**src/rtl/uart_tx_framer_pkg.sv**
```systemverilog
// Shared UART transmit definitions: framer state encoding and parity-type constants.
package uart_tx_framer_pkg;

    typedef enum logic [2:0] {
        IDLE,
        START,
        DATA,
        PARITY,
        STOP
    } tx_state_e;

    localparam logic PAR_EVEN = 1'b0;
    localparam logic PAR_ODD  = 1'b1;

endpackage

```
**src/rtl/uart_tx_parity.sv**
```systemverilog
// Parity bit generator for the UART transmit framer, evaluated on the latched frame data.
module uart_tx_parity
    import uart_tx_framer_pkg::*;
#(
    parameter int Width = 8
)
(
    input  logic [Width-1:0] i_data,
    input  logic             i_par_typ,
    output logic             o_parity
);

    logic w_xor;

    assign w_xor    = ^i_data;
    assign o_parity = (i_par_typ == PAR_EVEN) ? w_xor : ~w_xor;

endmodule

```
**src/rtl/uart_tx_framer.sv**
```systemverilog
// UART transmit framer: start, data LSB first, optional parity, stop; one bit per clock,
// with a single-entry holding register so back-to-back frames leave no idle gap.
module uart_tx_framer
    import uart_tx_framer_pkg::*;
#(
    parameter int Width = 8
)
(
    input  logic             i_clk,
    input  logic             i_reset,
    input  logic [Width-1:0] i_p_data,
    input  logic             i_data_valid,
    input  logic             i_par_en,
    input  logic             i_par_typ,
    output logic             o_tx_out,
    output logic             o_busy,
    output logic             o_full,
    output logic             o_overflow
);

    localparam int              CntW    = $clog2(Width);
    localparam logic [CntW-1:0] LastBit = CntW'(Width - 1);

    tx_state_e        r_state;
    tx_state_e        w_next_state;
    logic [Width-1:0] r_shift;
    logic [Width-1:0] r_hold;
    logic [Width-1:0] w_load_data;
    logic [CntW-1:0]  r_bit_cnt;
    logic             r_par_en;
    logic             r_par_typ;
    logic             r_full;
    logic             r_overflow;
    logic             r_tx_out;
    logic             r_busy;
    logic             w_load;
    logic             w_tx;
    logic             w_parity;
    logic             w_not_idle;
    logic             w_in_stop;
    logic             w_hold_wr;
    logic             w_drop;

    uart_tx_parity #(.Width(Width)) u_parity (
        .i_data    (r_shift),
        .i_par_typ (r_par_typ),
        .o_parity  (w_parity)
    );

    always_ff @(posedge i_clk) begin
        if (i_reset) begin
            r_state <= IDLE;
        end else begin
            r_state <= w_next_state;
        end
    end

    // A frame that ends while another byte is waiting (held or just offered) restarts at once.
    always_comb begin
        w_next_state = r_state;
        w_load       = 1'b0;
        w_load_data  = i_p_data;
        w_tx         = 1'b1;
        case (r_state)
            IDLE: begin
                if (i_data_valid) begin
                    w_next_state = START;
                    w_load       = 1'b1;
                end
            end
            START: begin
                w_tx         = 1'b0;
                w_next_state = DATA;
            end
            DATA: begin
                w_tx = r_shift[r_bit_cnt];
                if (r_bit_cnt == LastBit) begin
                    w_next_state = r_par_en ? PARITY : STOP;
                end
            end
            PARITY: begin
                w_tx         = w_parity;
                w_next_state = STOP;
            end
            STOP: begin
                if (r_full) begin
                    w_next_state = START;
                    w_load       = 1'b1;
                    w_load_data  = r_hold;
                end else if (i_data_valid) begin
                    w_next_state = START;
                    w_load       = 1'b1;
                end else begin
                    w_next_state = IDLE;
                end
            end
            default: begin
                w_next_state = IDLE;
            end
        endcase
    end

    assign w_not_idle = (r_state != IDLE);
    assign w_in_stop  = (r_state == STOP);
    assign w_hold_wr  = i_data_valid && w_not_idle &&
                        ((!r_full && !w_in_stop) || (r_full && w_in_stop));
    assign w_drop     = i_data_valid && r_full && !w_in_stop;

    // Line outputs are registered from the current state, so each bit follows its state by one edge.
    always_ff @(posedge i_clk) begin
        if (i_reset) begin
            r_shift    <= '0;
            r_hold     <= '0;
            r_bit_cnt  <= '0;
            r_par_en   <= 1'b0;
            r_par_typ  <= 1'b0;
            r_full     <= 1'b0;
            r_overflow <= 1'b0;
            r_tx_out   <= 1'b1;
            r_busy     <= 1'b0;
        end else begin
            r_tx_out   <= w_tx;
            r_busy     <= w_not_idle;
            r_overflow <= w_drop;
            if (w_load) begin
                r_shift   <= w_load_data;
                r_par_en  <= i_par_en;
                r_par_typ <= i_par_typ;
            end
            if (r_state == DATA) begin
                r_bit_cnt <= (r_bit_cnt == LastBit) ? '0 : r_bit_cnt + CntW'(1);
            end
            if (w_hold_wr) begin
                r_hold <= i_p_data;
                r_full <= 1'b1;
            end else if (w_in_stop && r_full) begin
                r_full <= 1'b0;
            end
        end
    end

    assign o_tx_out   = r_tx_out;
    assign o_busy     = r_busy;
    assign o_full     = r_full;
    assign o_overflow = r_overflow;

endmodule
```
**config.mk**
```make
export PLATFORM = ihp-sg13g2
export DESIGN_NAME = uart_tx_framer
export DESIGN_NICKNAME = d
export VERILOG_FILES = /design/src/rtl/uart_tx_framer_pkg.sv /design/src/rtl/uart_tx_parity.sv /design/src/rtl/uart_tx_framer.sv
export SDC_FILE = /design/constraint.sdc
export NUM_CORES = 1
export LEC_CHECK = 0
export ABC_AREA = 1
export BUFFER_PORTS_ARGS = -buffer_cell sg13g2_buf_2
export CAP_MARGIN = 30
export CORE_AREA = 20 20 115 118
export DETAILED_ROUTE_END_ITERATION = 8
export DIE_AREA = 0 0 135 138
export PLACE_DENSITY = 0.5
export REMOVE_ABC_BUFFERS = 1
export SKIP_CTS_REPAIR_TIMING = 1
export SLEW_MARGIN = 40
export SYNTH_ARGS = -nofsm -noshare
export SYNTH_HDL_FRONTEND = slang
export SYNTH_SLANG_ARGS = --single-unit
```
**constraint.sdc**
```tcl
create_clock -name i_clk -period 1 [get_ports i_clk]
set_input_delay 0.05 -clock i_clk [delete_from_list [all_inputs] [get_ports i_clk]]
set_output_delay 0.05 -clock i_clk [all_outputs]
set_load 0.02 [all_outputs]
```
**Word-level counts from Yosys, hierarchy flattened**

Index checks and enable logic that the tools add are counted.

- Equality and inequality tests: 7
- Muxes and demuxes: 18
- Bitwise operators: 1
- $add $sub $neg: 1
- Reductions and logical operators: 14
- Order comparisons: 1

Operator list:

| cell | number |
|---|---|
| $mux W8 | 2 |
| $pmux W3 S5 | 1 |
| $mux W3 | 4 |
| $mux W1 | 8 |
| $reduce_xor A8 Y1 | 1 |
| $eq A3 B2 Y1 const B | 2 |
| $eq A3 B3 Y1 const B | 2 |
| $logic_and A1 B1 Y1 | 6 |
| $lt A3 B4 Y1 const B | 1 |
| $add A3 B1 Y3 const B | 1 |
| $bmux W1 S3 | 1 |
| $eq A3 B1 Y1 const B | 1 |
| $logic_not A3 Y1 | 1 |
| $pmux W1 S3 | 1 |
| $reduce_bool A3 Y1 | 1 |
| $logic_not A1 Y1 | 2 |
| $ne A2 B1 Y1 const B | 1 |
| $ne A2 B2 Y1 const B | 1 |
| $pmux W1 S2 | 1 |
| $reduce_and A2 Y1 | 1 |
| $reduce_bool A2 Y1 | 1 |
| $logic_or A1 B1 Y1 | 1 |
| $not A1 Y1 | 1 |

- Logic and storage cells: 52
- Register bits after elaboration: 28
- Output and inout bits: 4
- Input port bits: 13

**Depth between registers and ports, before layout**

Gate-level depths: netlist of the first run.

- Word-level depth: 6
- Mapped depth: 11
- Gate-level depth less buffers: 11

**Modules after synthesis**

From an unflattened synthesis of the first run, not the netlist that was laid out.

- Cell total of the unflattened synthesis: 202
- Area, all modules: 2,890.3 um2

By module, submodules not included:

| module | seq. area each (um2) | area each (um2) | instances | cells each |
|---|---|---|---|---|
| uart_tx_framer | 1,371.7 | 2,705.3 | 1 | 185 |
| uart_tx_parity | 0.0 | 185.1 | 1 | 17 |

**Least setup slack after synthesis of the first run**

OpenSTA, ideal clock, no wires.

- Kind: register to register
- From: reg r_state[0]
- To: reg r_shift[5]
- Stages on the path, launching flop included: 7
- Setup slack: 0.095 ns
- Clock period less this slack: 0.905 ns
- Setup time: 0.138 ns
- Data required time: 0.862 ns
- Data arrival time: 0.767 ns
- Buffers on the path: 1
- Path through: dfrbpq_1 > nor2_2 > nand2_2 > nor2_2 > buf_8 > a21oi_1 > a221oi_1

- Cells in the longest elaborated chain, start to end: 2
- Elaborated cells on any way between the ends: 4
- Those cells by class: 1 x eq/ne; 2 x mux; 1 x reduce/logical

RTL lines:

| element | line | RTL |
|---|---|---|
| start: declaration | uart_tx_framer.sv:24 | `tx_state_e r_state;` |
| start signal: assignment | uart_tx_framer.sv:54 | `r_state <= w_next_state;` |
| $eq A3 B3 Y1 / $logic_not A3 Y1 (equally long branches) | uart_tx_framer.sv:64 | `case (r_state)` |
| $pmux W1 S2 / $mux W8 (equally long branches) | uart_tx_framer.sv:64 |  |
| end signal: assignment | uart_tx_framer.sv:126 | `r_shift <= w_load_data;` |
| end: declaration | uart_tx_framer.sv:26 | `logic [Width-1:0] r_shift;` |

Parallel ways exist; a longest one is shown, timed or not.
A chain may end at the register's enable or synchronous reset.

**Worst setup path after layout of the first run**

- From: reg r_state[0]
- To: reg r_shift[3]

Same word-level chain as after synthesis.

==> results.ini, run 1 <==
[critical_path]
crit_slowest_cell=dfrbpq_1
crit_chain=nor2_2 > nand2_2 > nor2_2 > buf_4 > a21oi_1 > a221oi_1
worstSetupPathType=flop to flop
r2r-start=r_state[0]$_SDFFE_PP0P_
path_buf_inv=1
max_stage_delay_ns=0.20
start_kind=flop
end_kind=flop
r2r_setup_slack_ns=0.04
crit_required_ns=1.06
cp_top_family=simple AND/OR/NAND/NOR gates
r2r_cells=6
worstPathMaxFanout=7
regToRegEndpoint=r_shift[3]$_SDFFE_PP0P_
arrival_ns=1.02
path_common_cell=nor2_2

[power]
powerDensity_nw_per_um2=1040
leakage_nw=369
vdd_drop_max_uv=8200
finalPower_mw=3.30

[sta]
finClkSkew_ns=0.00623
tns_ns=0
relSlewSlack=0.907
hold-worst-slack_ns=0.0194
timing.fmax_mhz=1040
drv_fanout=0
period_share=0.959
finalSetupViolations=0
min_period_ns=0.959
hold_viol_final=0
final.setup.worst_slack_ns=0.0409
drv_slew=0
rsz0062_at_grt=true
max_slew.worst_pin.slew_ns=0.234

[global_routing]
grt_first_pass_wirelength_um=7540
grt_overflow_total=0
grt_max_degree=9
antenna_found_initial=0
grt_pass1_vias=1323
grtUsageTotal=0.0361

[synth]
syn_area_sq_um=2640
ys_ff_latch=28
ys_types=23
synth_area_leader_cell=dfrbpq_1
yosys-top-cells-count=dfrbpq_1 (28), nand2_1 (27), inv_1 (25), a21oi_1 (24), o21ai_1 (12)
syn-instance-count=174
seq_area_frac_synth=0.520
yosys_warnings=1
yosysTopAreaCellShare=0.520
synth.most_common_cell=dfrbpq_1
synthTopCellsByArea=dfrbpq_1 (52%), a21oi_1 (8.3%), nand2_1 (7.4%), inv_1 (5.2%), a221oi_1 (4.4%)
synth_ff_type=dfrbpq_1
syn_avg_cell_area_sq_um=15.2

[clocking]
clockBufferDepth=2
numClockSinks=28
htree_levels=2
cts_made_buffers=5
cts-root-buf=buf_4
clkLatencyLatePin_ns=0.20
clkTransAtPathRegs_ns=0.05
cts_tree=done

[placed_design]
place_hpwl_um=3600
pre_cts_slack_ns=0.0109
io_buffers=16
placed_cell_area_sq_um=3020
dpl.cell_count=225
gp_congestion=0.474

[die]
core-area_sq_um=8940
row_count=25
die-area_sq_um=18600
well_tap_count=0
fp.dieW_um=135
die_y_um=138
io_pins=17
initial_utilization=0.295

[cells_and_area]
postLayoutCoreUtil=0.353
area_growth_pct=19.6
layoutNonFillerInstCount=232
fin_area_sq_um=3160
diodes=0
fin_nets=247
drive_gt1_frac=0.164

[run]
cap_viol_max_count=0

[outcome]
status=finished clean

[routing]
dr.pass1.iters=4
drtIter0Drc=76
wl_um=4480
drcViolationCount=0
vias=1219
ant_nets=0
wl_per_cell_um=19.3
vias_per_cell=5.25

[worst_hold_path]
worstHoldEndpoint=r_par_en$_SDFFE_PP0P_
whs_path_depth=3
hp-start=i_par_en
hold_path_class=input pin to flop

## tightest hold or removal path: cells and delay by family
kind            cells  cell delay [ns]
buf+inv             2             0.09
compound gates      1             0.05
## state kept, by name, summed over array words and instances, names as in the netlist
name        flops
r_shift         8
r_bit_cnt       3
o_busy          1
o_overflow      1
r_par_typ       1
r_par_en        1
o_full          1
o_tx_out        1
r_state         3
r_hold          8
## cells in the final DEF, fill, tap and decap left out
cell	n
a21o_1	1
a21oi_1	23
a21oi_2	1
a221oi_1	8
buf_1	9
buf_2	18
buf_4	8
buf_8	1
dfrbpq_1	26
dfrbpq_2	2
inv_1	25
inv_2	1
nand2_1	27
nand2_2	4
nand2b_1	2
nand3_1	9
nand4_1	2
nor2_1	7
nor2_2	3
nor2b_1	4
nor3_1	6
nor4_1	1
o21ai_1	12
tiehi	28
xnor2_1	3
xor2_1	1
## layout make-up
cell class              instances  area (sq um)
multi-input cells             114          1070
flip-flops and latches         28          1380
inverters                      26           143
tie cells                      28           203
clock buffers                   5          72.6
repair buffers                 31           296
fillers                       602          5780
## power by group
group / switching (mW) / internal, mW / total, mW
Sequential: 0.0994 / 1.90 / 2.00
Combinational: 0.523 / 0.353 / 0.876
Clock: 0.236 / 0.185 / 0.422
## how the worst max path moves through the flow
stage / start / end / slack (ns) / depth (start not counted)
after floorplan: r_state[0]$_SDFFE_PP0P_ / r_shift[0]$_SDFFE_PP0P_ / 0.10 / 5
after global placement: r_state[1]$_SDFFE_PP0P_ / r_shift[2]$_SDFFE_PP0P_ / 0.05 / 6
after detailed placement: r_state[1]$_SDFFE_PP0P_ / r_hold[1]$_SDFFE_PP0P_ / 0.01 / 7
after CTS: r_state[0]$_SDFFE_PP0P_ / r_hold[1]$_SDFFE_PP0P_ / 0.0007 / 7
after global routing: r_state[1]$_SDFFE_PP0P_ / r_shift[1]$_SDFFE_PP0P_ / -0.03 / 6
final: r_state[0]$_SDFFE_PP0P_ / r_shift[3]$_SDFFE_PP0P_ / 0.04 / 6
## metal layers
layer | GRT usage | routed length [um] | up-vias
Metal2 | 0.0866 | 2430 | 521
Metal5 | 0 | 0 | -
Metal3 | 0.0605 | 2020 | 4
Metal4 | 0 | 25 | 0
Metal1 | - | - | 694
## kinds of logic (layout without fill, tap and decap cells)
family,after synthesis,in the layout,synth area share
AND/OR/NAND/NOR,65,65,0.206
other,1,28,0.00275
buffers and inverters,31,62,0.0770
XOR/XNOR,4,4,0.0220
flip-flops,28,28,0.520
AO/OA/AOI/OAI,45,45,0.173
Power figures use the tool's default switching activity.
==> run 2, diff against run 1 <==
HOLD_SLACK_MARGIN = 0.08   (was default)
==> run 2 against run 1 <==
Combinational power grew 3.4%; sequential share of layout area decreased by 2.5 points; total power increased by 0.93%; global-route usage is the same; clock-buffer cell count did not move; critical path type unchanged; largest cell class unchanged; clock power hardly changed; clock skew barely moved; worst hold slack better by 0.28 ns; utilization is 2.2 points higher.
==> results.ini, run 2 (synthesized netlist as in run 1, its figures left out) <==
[critical_path]
crit_slowest_cell=dfrbpq_1  ; unchanged
r2r-start=r_state[0]$_SDFFE_PP0P_  ; unchanged
arrival_ns=1.02  ; about the same
worstPathMaxFanout=7  ; unchanged
max_stage_delay_ns=0.20  ; about the same
path_common_cell=nor2_2  ; unchanged
r2r_cells=6  ; unchanged
cp_top_family=simple AND/OR/NAND/NOR gates  ; unchanged
end_kind=flop  ; unchanged
cp-endpoint=r_shift[3]$_SDFFE_PP0P_  ; unchanged
worstSetupPathDepth=6  ; unchanged
worstSetupPathType=flop to flop  ; unchanged
path_buf_inv=1  ; unchanged
critPathLaunch=r_state[0]$_SDFFE_PP0P_  ; unchanged
r2r_setup_slack_ns=0.04  ; about the same
regToRegEndpoint=r_shift[3]$_SDFFE_PP0P_  ; unchanged
crit_required_ns=1.06  ; about the same
start_kind=flop  ; unchanged
crit_chain=nor2_2 > nand2_2 > nor2_2 > buf_4 > a21oi_1 > a221oi_1  ; unchanged

[global_routing]
antenna_found_initial=0  ; unchanged
grt_first_pass_wirelength_um=7540  ; unchanged
grt_max_degree=9  ; unchanged
grtUsageTotal=0.0361  ; unchanged
grt_overflow_total=0  ; unchanged
grt_pass1_vias=1323  ; unchanged

[power]
switchingPower_mw=0.864  ; was 0.859 mW
p_seq_frac=0.601  ; was 0.606
leakage_nw=361  ; was 369 nW
powerDensity_nw_per_um2=993  ; was 1040 nW/um^2
swShare=0.260  ; about the same
internal_power_mw=2.46  ; was 2.44 mW
combPwrFrac=0.272  ; was 0.266
vdd_drop_max_uv=6420  ; was 8200 uV
clock_power_share=0.127  ; was 0.128
finalPower_mw=3.33  ; was 3.30 mW

[cells_and_area]
final.fill_count=589  ; was 602
diodes=0  ; unchanged
area_growth_pct=27.0  ; was 19.6%
register_area_sq_um=1380  ; unchanged
fin_nets=259  ; was 247
layout_commonest_cell=tiehi  ; unchanged
drive_gt1_frac=0.156  ; was 0.164
reg_top3=r_hold (8), r_shift (8)  ; unchanged
multiInputGateArea_sq_um=1070  ; unchanged
postLayoutCoreUtil=0.375  ; was 0.353
layout_common_cells=tiehi (28), nand2_1 (27), dfrbpq_1 (26)  ; unchanged

[routing]
dr.pass1.iters=4  ; unchanged
vias=1272  ; was 1,219
drcViolationCount=0  ; unchanged
wl_um=4550  ; was 4480 um
vias_per_cell=5.21  ; was 5.25
wl_metal4_um=31  ; was 25 um
ant_nets=0  ; unchanged
drtIter0Drc=67  ; was 76
wl_per_cell_um=18.7  ; was 19.3 um
routedLengthmetal2_um=2510  ; was 2430 um
wl_metal3_um=2010  ; was 2020 um

[clocking]
numClockSinks=28  ; unchanged
cts-root-buf=buf_4  ; unchanged
clkTransAtPathRegs_ns=0.05  ; about the same
clkLatencyLatePin_ns=0.20  ; about the same
cts_tree=done  ; unchanged
htree_levels=2  ; unchanged
clockBufferDepth=2  ; unchanged
cts_made_buffers=5  ; unchanged

[sta]
hold-worst-slack_ns=0.295  ; was 0.0194 ns
min_period_ns=0.958  ; was 0.959 ns
final.setup.worst_slack_ns=0.0420  ; was 0.0409 ns
finClkSkew_ns=0.00584  ; was 0.00623 ns
rsz0062_at_grt=true  ; unchanged
finalSetupViolations=0  ; unchanged
max_slew.worst_pin.slew_ns=0.228  ; was 0.234 ns
relSlewSlack=0.909  ; was 0.907
drv_fanout=0  ; unchanged
hold_viol_final=0  ; unchanged
period_share=0.958  ; was 0.959
tns_ns=0  ; unchanged
drv_slew=0  ; unchanged
timing.fmax_mhz=1040  ; about the same

[outcome]
status=finished clean  ; unchanged

[die]
io_pins=17  ; unchanged
row_count=25  ; unchanged
die_y_um=138  ; unchanged
die-area_sq_um=18600  ; unchanged
core-area_sq_um=8940  ; unchanged
fp.dieW_um=135  ; unchanged
well_tap_count=0  ; unchanged
initial_utilization=0.295  ; unchanged

[placed_design]
gp_congestion=0.474  ; unchanged
place_hpwl_um=3600  ; unchanged
pre_cts_slack_ns=0.0109  ; unchanged
io_buffers=16  ; unchanged

[worst_hold_path]
hp-start=r_hold[6]$_SDFFE_PP0P_  ; was i_par_en
hold_path_class=flop to flop  ; was input pin to flop

[run]
cap_viol_max_count=0  ; unchanged

[run 2: metal layers]
| layer | track usage | vias to the layer above | share of wire |
|---|---|---|---|
| Metal3 | 0.0605 | 8 | 0.44 |
| Metal2 | 0.0866 | 545 | 0.55 |
| Metal5 | 0 | - | 0 |
| Metal1 | - | 719 | - |
| Metal4 | 0 | 0 | 0.0068 |
[run 2: worst min path at each step]
stage	to	slack [ns]	depth (start not counted)
5_1_grt	r_hold[6]$_SDFFE_PP0P_	0.31	2
6_report	r_hold[6]$_SDFFE_PP0P_	0.29	2
3_5_place_dp	r_par_en$_SDFFE_PP0P_	0.22	3
2_1_floorplan	o_full$_SDFFE_PP0P_	0.10	1
4_1_cts	r_par_en$_SDFFE_PP0P_	0.01	3
3_3_place_gp	r_par_en$_SDFFE_PP0P_	0.22	3
[run 2: final cells by class]
class / instances / share of cell area
Sequential cell: 28 / 0.410
Multi-Input combinational cell: 114 / 0.318
Timing Repair Buffer: 43 / 0.147
Tie cell: 28 / 0.0606
Inverter: 26 / 0.0428
Clock buffer: 5 / 0.0217
[run 2: power by group through the flow]
stage	Sequential, mW	Clock [mW]	Combinational (mW)
floorplan	2.02	0	0.566
global placement	2.02	0	0.844
detailed placement	2.02	0	0.844
CTS	1.99	0.447	0.847
global route	2.02	0.480	1.04
finish	2.00	0.421	0.906
[run 2: tightest hold or removal path, delay by kind of cell (launching register included)]
family / cells / cell delay (ns)
buffers and inverters: 1 / 0.04
AO/OA/AOI/OAI: 1 / 0.05
flip-flops: 1 / 0.17
[run 2: stage by stage]
stage | cell area (sq um) | cells
after floorplan | 2770 | 196
after global placement | 3020 | 225
after detailed placement | 3020 | 225
after CTS | 3090 | 230
after global routing | 3350 | 244
final | 3350 | 244
==> run 3, diff against run 2 <==
ABC_AREA = 0   (was 1)
CORE_AREA = 30 30 126 129   (was 20 20 115 118)
DIE_AREA = 0 0 156 159   (was 0 0 135 138)
==> run 3 against run 2 <==
Register-to-register slack got worse by 0.03 ns; die area increased by 33%; synthesized cell count shrank 8.6%; fmax down 3.0%; via count shrank 6.6%; sequential power down 9.5%; sequential share of layout area is 0.77 points lower; area after synthesis is 2.0% higher; critical path depth stayed put; clock-buffer cell count unchanged; critical endpoint is now r_hold[5]$_SDFFE_PP0P_; highest routed layer unchanged.
==> results.ini, run 3 <==
[run]
cap_viol_max_count=0  ; unchanged

[die]
well_tap_count=0  ; unchanged
core-area_sq_um=9390  ; was 8940 sq um
row_count=26  ; was 25
initial_utilization=0.287  ; was 0.295
die-area_sq_um=24800  ; was 18,600 sq um
fp.dieW_um=156  ; was 135 um
die_y_um=159  ; was 138 um
io_pins=17  ; unchanged

[sta]
period_share=0.988  ; was 0.958
relSlewSlack=0.935  ; was 0.909
rsz0062_at_grt=true  ; unchanged
hold-worst-slack_ns=0.0342  ; was 0.295 ns
min_period_ns=0.988  ; was 0.958 ns
drv_slew=0  ; unchanged
max_slew.worst_pin.slew_ns=0.162  ; was 0.228 ns
drv_fanout=0  ; unchanged
timing.fmax_mhz=1010  ; was 1040 MHz
hold_viol_final=0  ; unchanged
finClkSkew_ns=0.00631  ; was 0.00584 ns
finalSetupViolations=0  ; unchanged

[routing]
vias=1188  ; was 1,272
drcViolationCount=0  ; unchanged
dr.pass1.iters=4  ; unchanged
drtIter0Drc=57  ; was 67
ant_nets=0  ; unchanged
wl_um=4780  ; was 4550 um
vias_per_cell=5.17  ; was 5.21
wl_per_cell_um=20.8  ; was 18.7 um

[power]
leakage_nw=385  ; was 361 nW
vdd_drop_max_uv=6610  ; was 6420 uV
finalPower_mw=3.01  ; was 3.33 mW
powerDensity_nw_per_um2=879  ; was 993 nW/um^2

[global_routing]
grt_pass1_vias=1210  ; was 1,323
use_metal3=0.0463  ; was 0.0605
gr-usage-metal2=0.0629  ; was 0.0866
grt_overflow_total=0  ; unchanged
grtUsagemetal4=0.000715  ; was 0
grt_first_pass_wirelength_um=7390  ; was 7540 um
antenna_found_initial=0  ; unchanged
grtUsageTotal=0.0271  ; was 0.0361
busiest_layer=Metal2  ; unchanged
grt_max_degree=9  ; unchanged

[clocking]
cts-root-buf=buf_4  ; unchanged
cts_made_buffers=5  ; unchanged
clockBufferDepth=2  ; unchanged
htree_levels=2  ; unchanged
clkTransAtPathRegs_ns=0.05  ; about the same
clkLatencyLatePin_ns=0.20  ; about the same
cts_tree=done  ; unchanged
numClockSinks=28  ; unchanged

[critical_path]
worstPathMaxFanout=4  ; was 7
crit_chain=nor2_2 > nand3_1 > a21oi_2 > buf_2 > nand2b_1 > a21oi_2  ; was nor2_2 > nand2_2 > nor2_2 > buf_4 > a21oi_1 > a221oi_1
path_common_cell=a21oi_2  ; was nor2_2
end_kind=flop  ; unchanged
worstSetupPathType=flop to flop  ; unchanged
crit_required_ns=1.08  ; was 1.06 ns
max_stage_delay_ns=0.20  ; about the same
crit_slowest_cell=dfrbpq_2  ; was dfrbpq_1
arrival_ns=1.07  ; was 1.02 ns
cp_top_family=simple AND/OR/NAND/NOR gates  ; unchanged
start_kind=flop  ; unchanged
path_buf_inv=1  ; unchanged

[placed_design]
place_hpwl_um=3740  ; was 3600 um
dpl.cell_count=213  ; was 225
gp_congestion=0.472  ; was 0.474
io_buffers=16  ; unchanged

[synth]
seq_area_frac_synth=0.510  ; was 0.520
syn_avg_cell_area_sq_um=16.9  ; was 15.2 sq um
synth_area_leader_cell=dfrbpq_1  ; unchanged
synthTopCellsByArea=dfrbpq_1 (51%), nor2_1 (5.9%), a21oi_1 (5.7%), mux2_1 (5.4%), nand2_1 (4.0%)  ; was dfrbpq_1 (52%), a21oi_1 (8.3%), nand2_1 (7.4%), inv_1 (5.2%), a221oi_1 (4.4%)
synth_ff_type=dfrbpq_1  ; unchanged
yosys-top-cells-count=dfrbpq_1 (28), nor2_1 (22), a21oi_1 (17), nand2_1 (15), nor3_1 (10)  ; was dfrbpq_1 (28), nand2_1 (27), inv_1 (25), a21oi_1 (24), o21ai_1 (12)
syn_area_sq_um=2690  ; was 2640 sq um
yosys_warnings=1  ; unchanged
synth.most_common_cell=dfrbpq_1  ; unchanged
ys_ff_latch=28  ; unchanged
ys_types=26  ; was 23
yosysTopAreaCellShare=0.510  ; was 0.520
syn-instance-count=159  ; was 174

[cells_and_area]
diodes=0  ; unchanged
drive_gt1_frac=0.183  ; was 0.156
reg_top3=r_hold (8), r_shift (8)  ; unchanged
layout_common_cells=tiehi (28), dfrbpq_1 (25), nor2_1 (22), buf_2 (22), a21oi_1 (14)  ; was tiehi (28), nand2_1 (27), dfrbpq_1 (26)
fin_nets=245  ; was 259
layoutNonFillerInstCount=230  ; was 244
area_growth_pct=27.1  ; was 27.0%
layout_commonest_cell=tiehi  ; unchanged

[outcome]
status=finished clean  ; unchanged

[worst_hold_path]
hold_path_class=input pin to flop  ; was flop to flop

==> run 3: cell types whose count changed after synthesis, sizes merged, moves of 7 or more <==
cell    previous run  this run
nand2b             2         9
a221oi             8         0
nor2              10        23
nand2             31        15
mux2               0         8
inv               26         5
==> run 3: layout make-up <==
class,count,area [sq um]
Fill cell,622,5970
Sequential cell,28,1380
Multi-Input combinational cell,116,1230
Timing Repair Buffer,48,512
Tie cell,28,203
Clock buffer,5,72.6
Inverter,5,27.2
==> run 3: per-stage QoR <==
stage	area, sq um	util	setup WS, ns	setup TNS (ns)
global route	3420	0.364	-0.0846	-0.781
finish	3420	0.364	0.0124	0
detailed placement	3090	0.330	0.0157	0
CTS	3170	0.337	-0.00744	-0.00920
floorplan	2800	-	-0.197	-1.80
global placement	3090	0.330	0.0168	0
==> run 3: worst register-to-register path: cells and delay by family, from the launching register on <==
kind                   cells  stage delay (ns)
flip-flops                 1             0.20
AO/OA/AOI/OAI              2             0.24
buffers and inverters      1             0.14
AND/OR/NAND/NOR            3             0.29
==> run 3: kinds of logic (layout without fill, tap and decap cells) <==
group / Yosys count / after routing / synth area share
AO/OA/AOI/OAI: 25 / 25 / 0.0877
other: 1 / 28 / 0.00270
AND/OR/NAND/NOR: 70 / 70 / 0.214
flip-flops: 28 / 28 / 0.510
XOR/XNOR: 11 / 11 / 0.0593
multiplexers: 10 / 10 / 0.0823
buffers and inverters: 14 / 58 / 0.0438
==> run 3: per-layer routing <==
metal	wire, um	vias to the layer above
Metal1	-	675
Metal3	2140	14
Metal2	2530	499
Metal4	102	0
Metal5	0	-
==> run 3: where the power goes <==
part / switching, mW / internal (mW)
Combinational: 0.358 / 0.410
Clock: 0.240 / 0.186
Sequential: 0.0749 / 1.74
Total: 0.673 / 2.33
==> run 3: path summary, 6_finish.rpt <==
check,cells after the start,to,slack (ns),startpoint
worst min register to register,2,r_hold[0]$_SDFFE_PP0P_,0.30,r_hold[0]$_SDFFE_PP0P_
worst max register to register,6,r_hold[5]$_SDFFE_PP0P_,0.01,r_state[1]$_SDFFE_PP0P_
worst min-delay path,3,r_hold[2]$_SDFFE_PP0P_,0.03,i_p_data[2]
worst max-delay path,6,r_hold[5]$_SDFFE_PP0P_,0.01,r_state[1]$_SDFFE_PP0P_
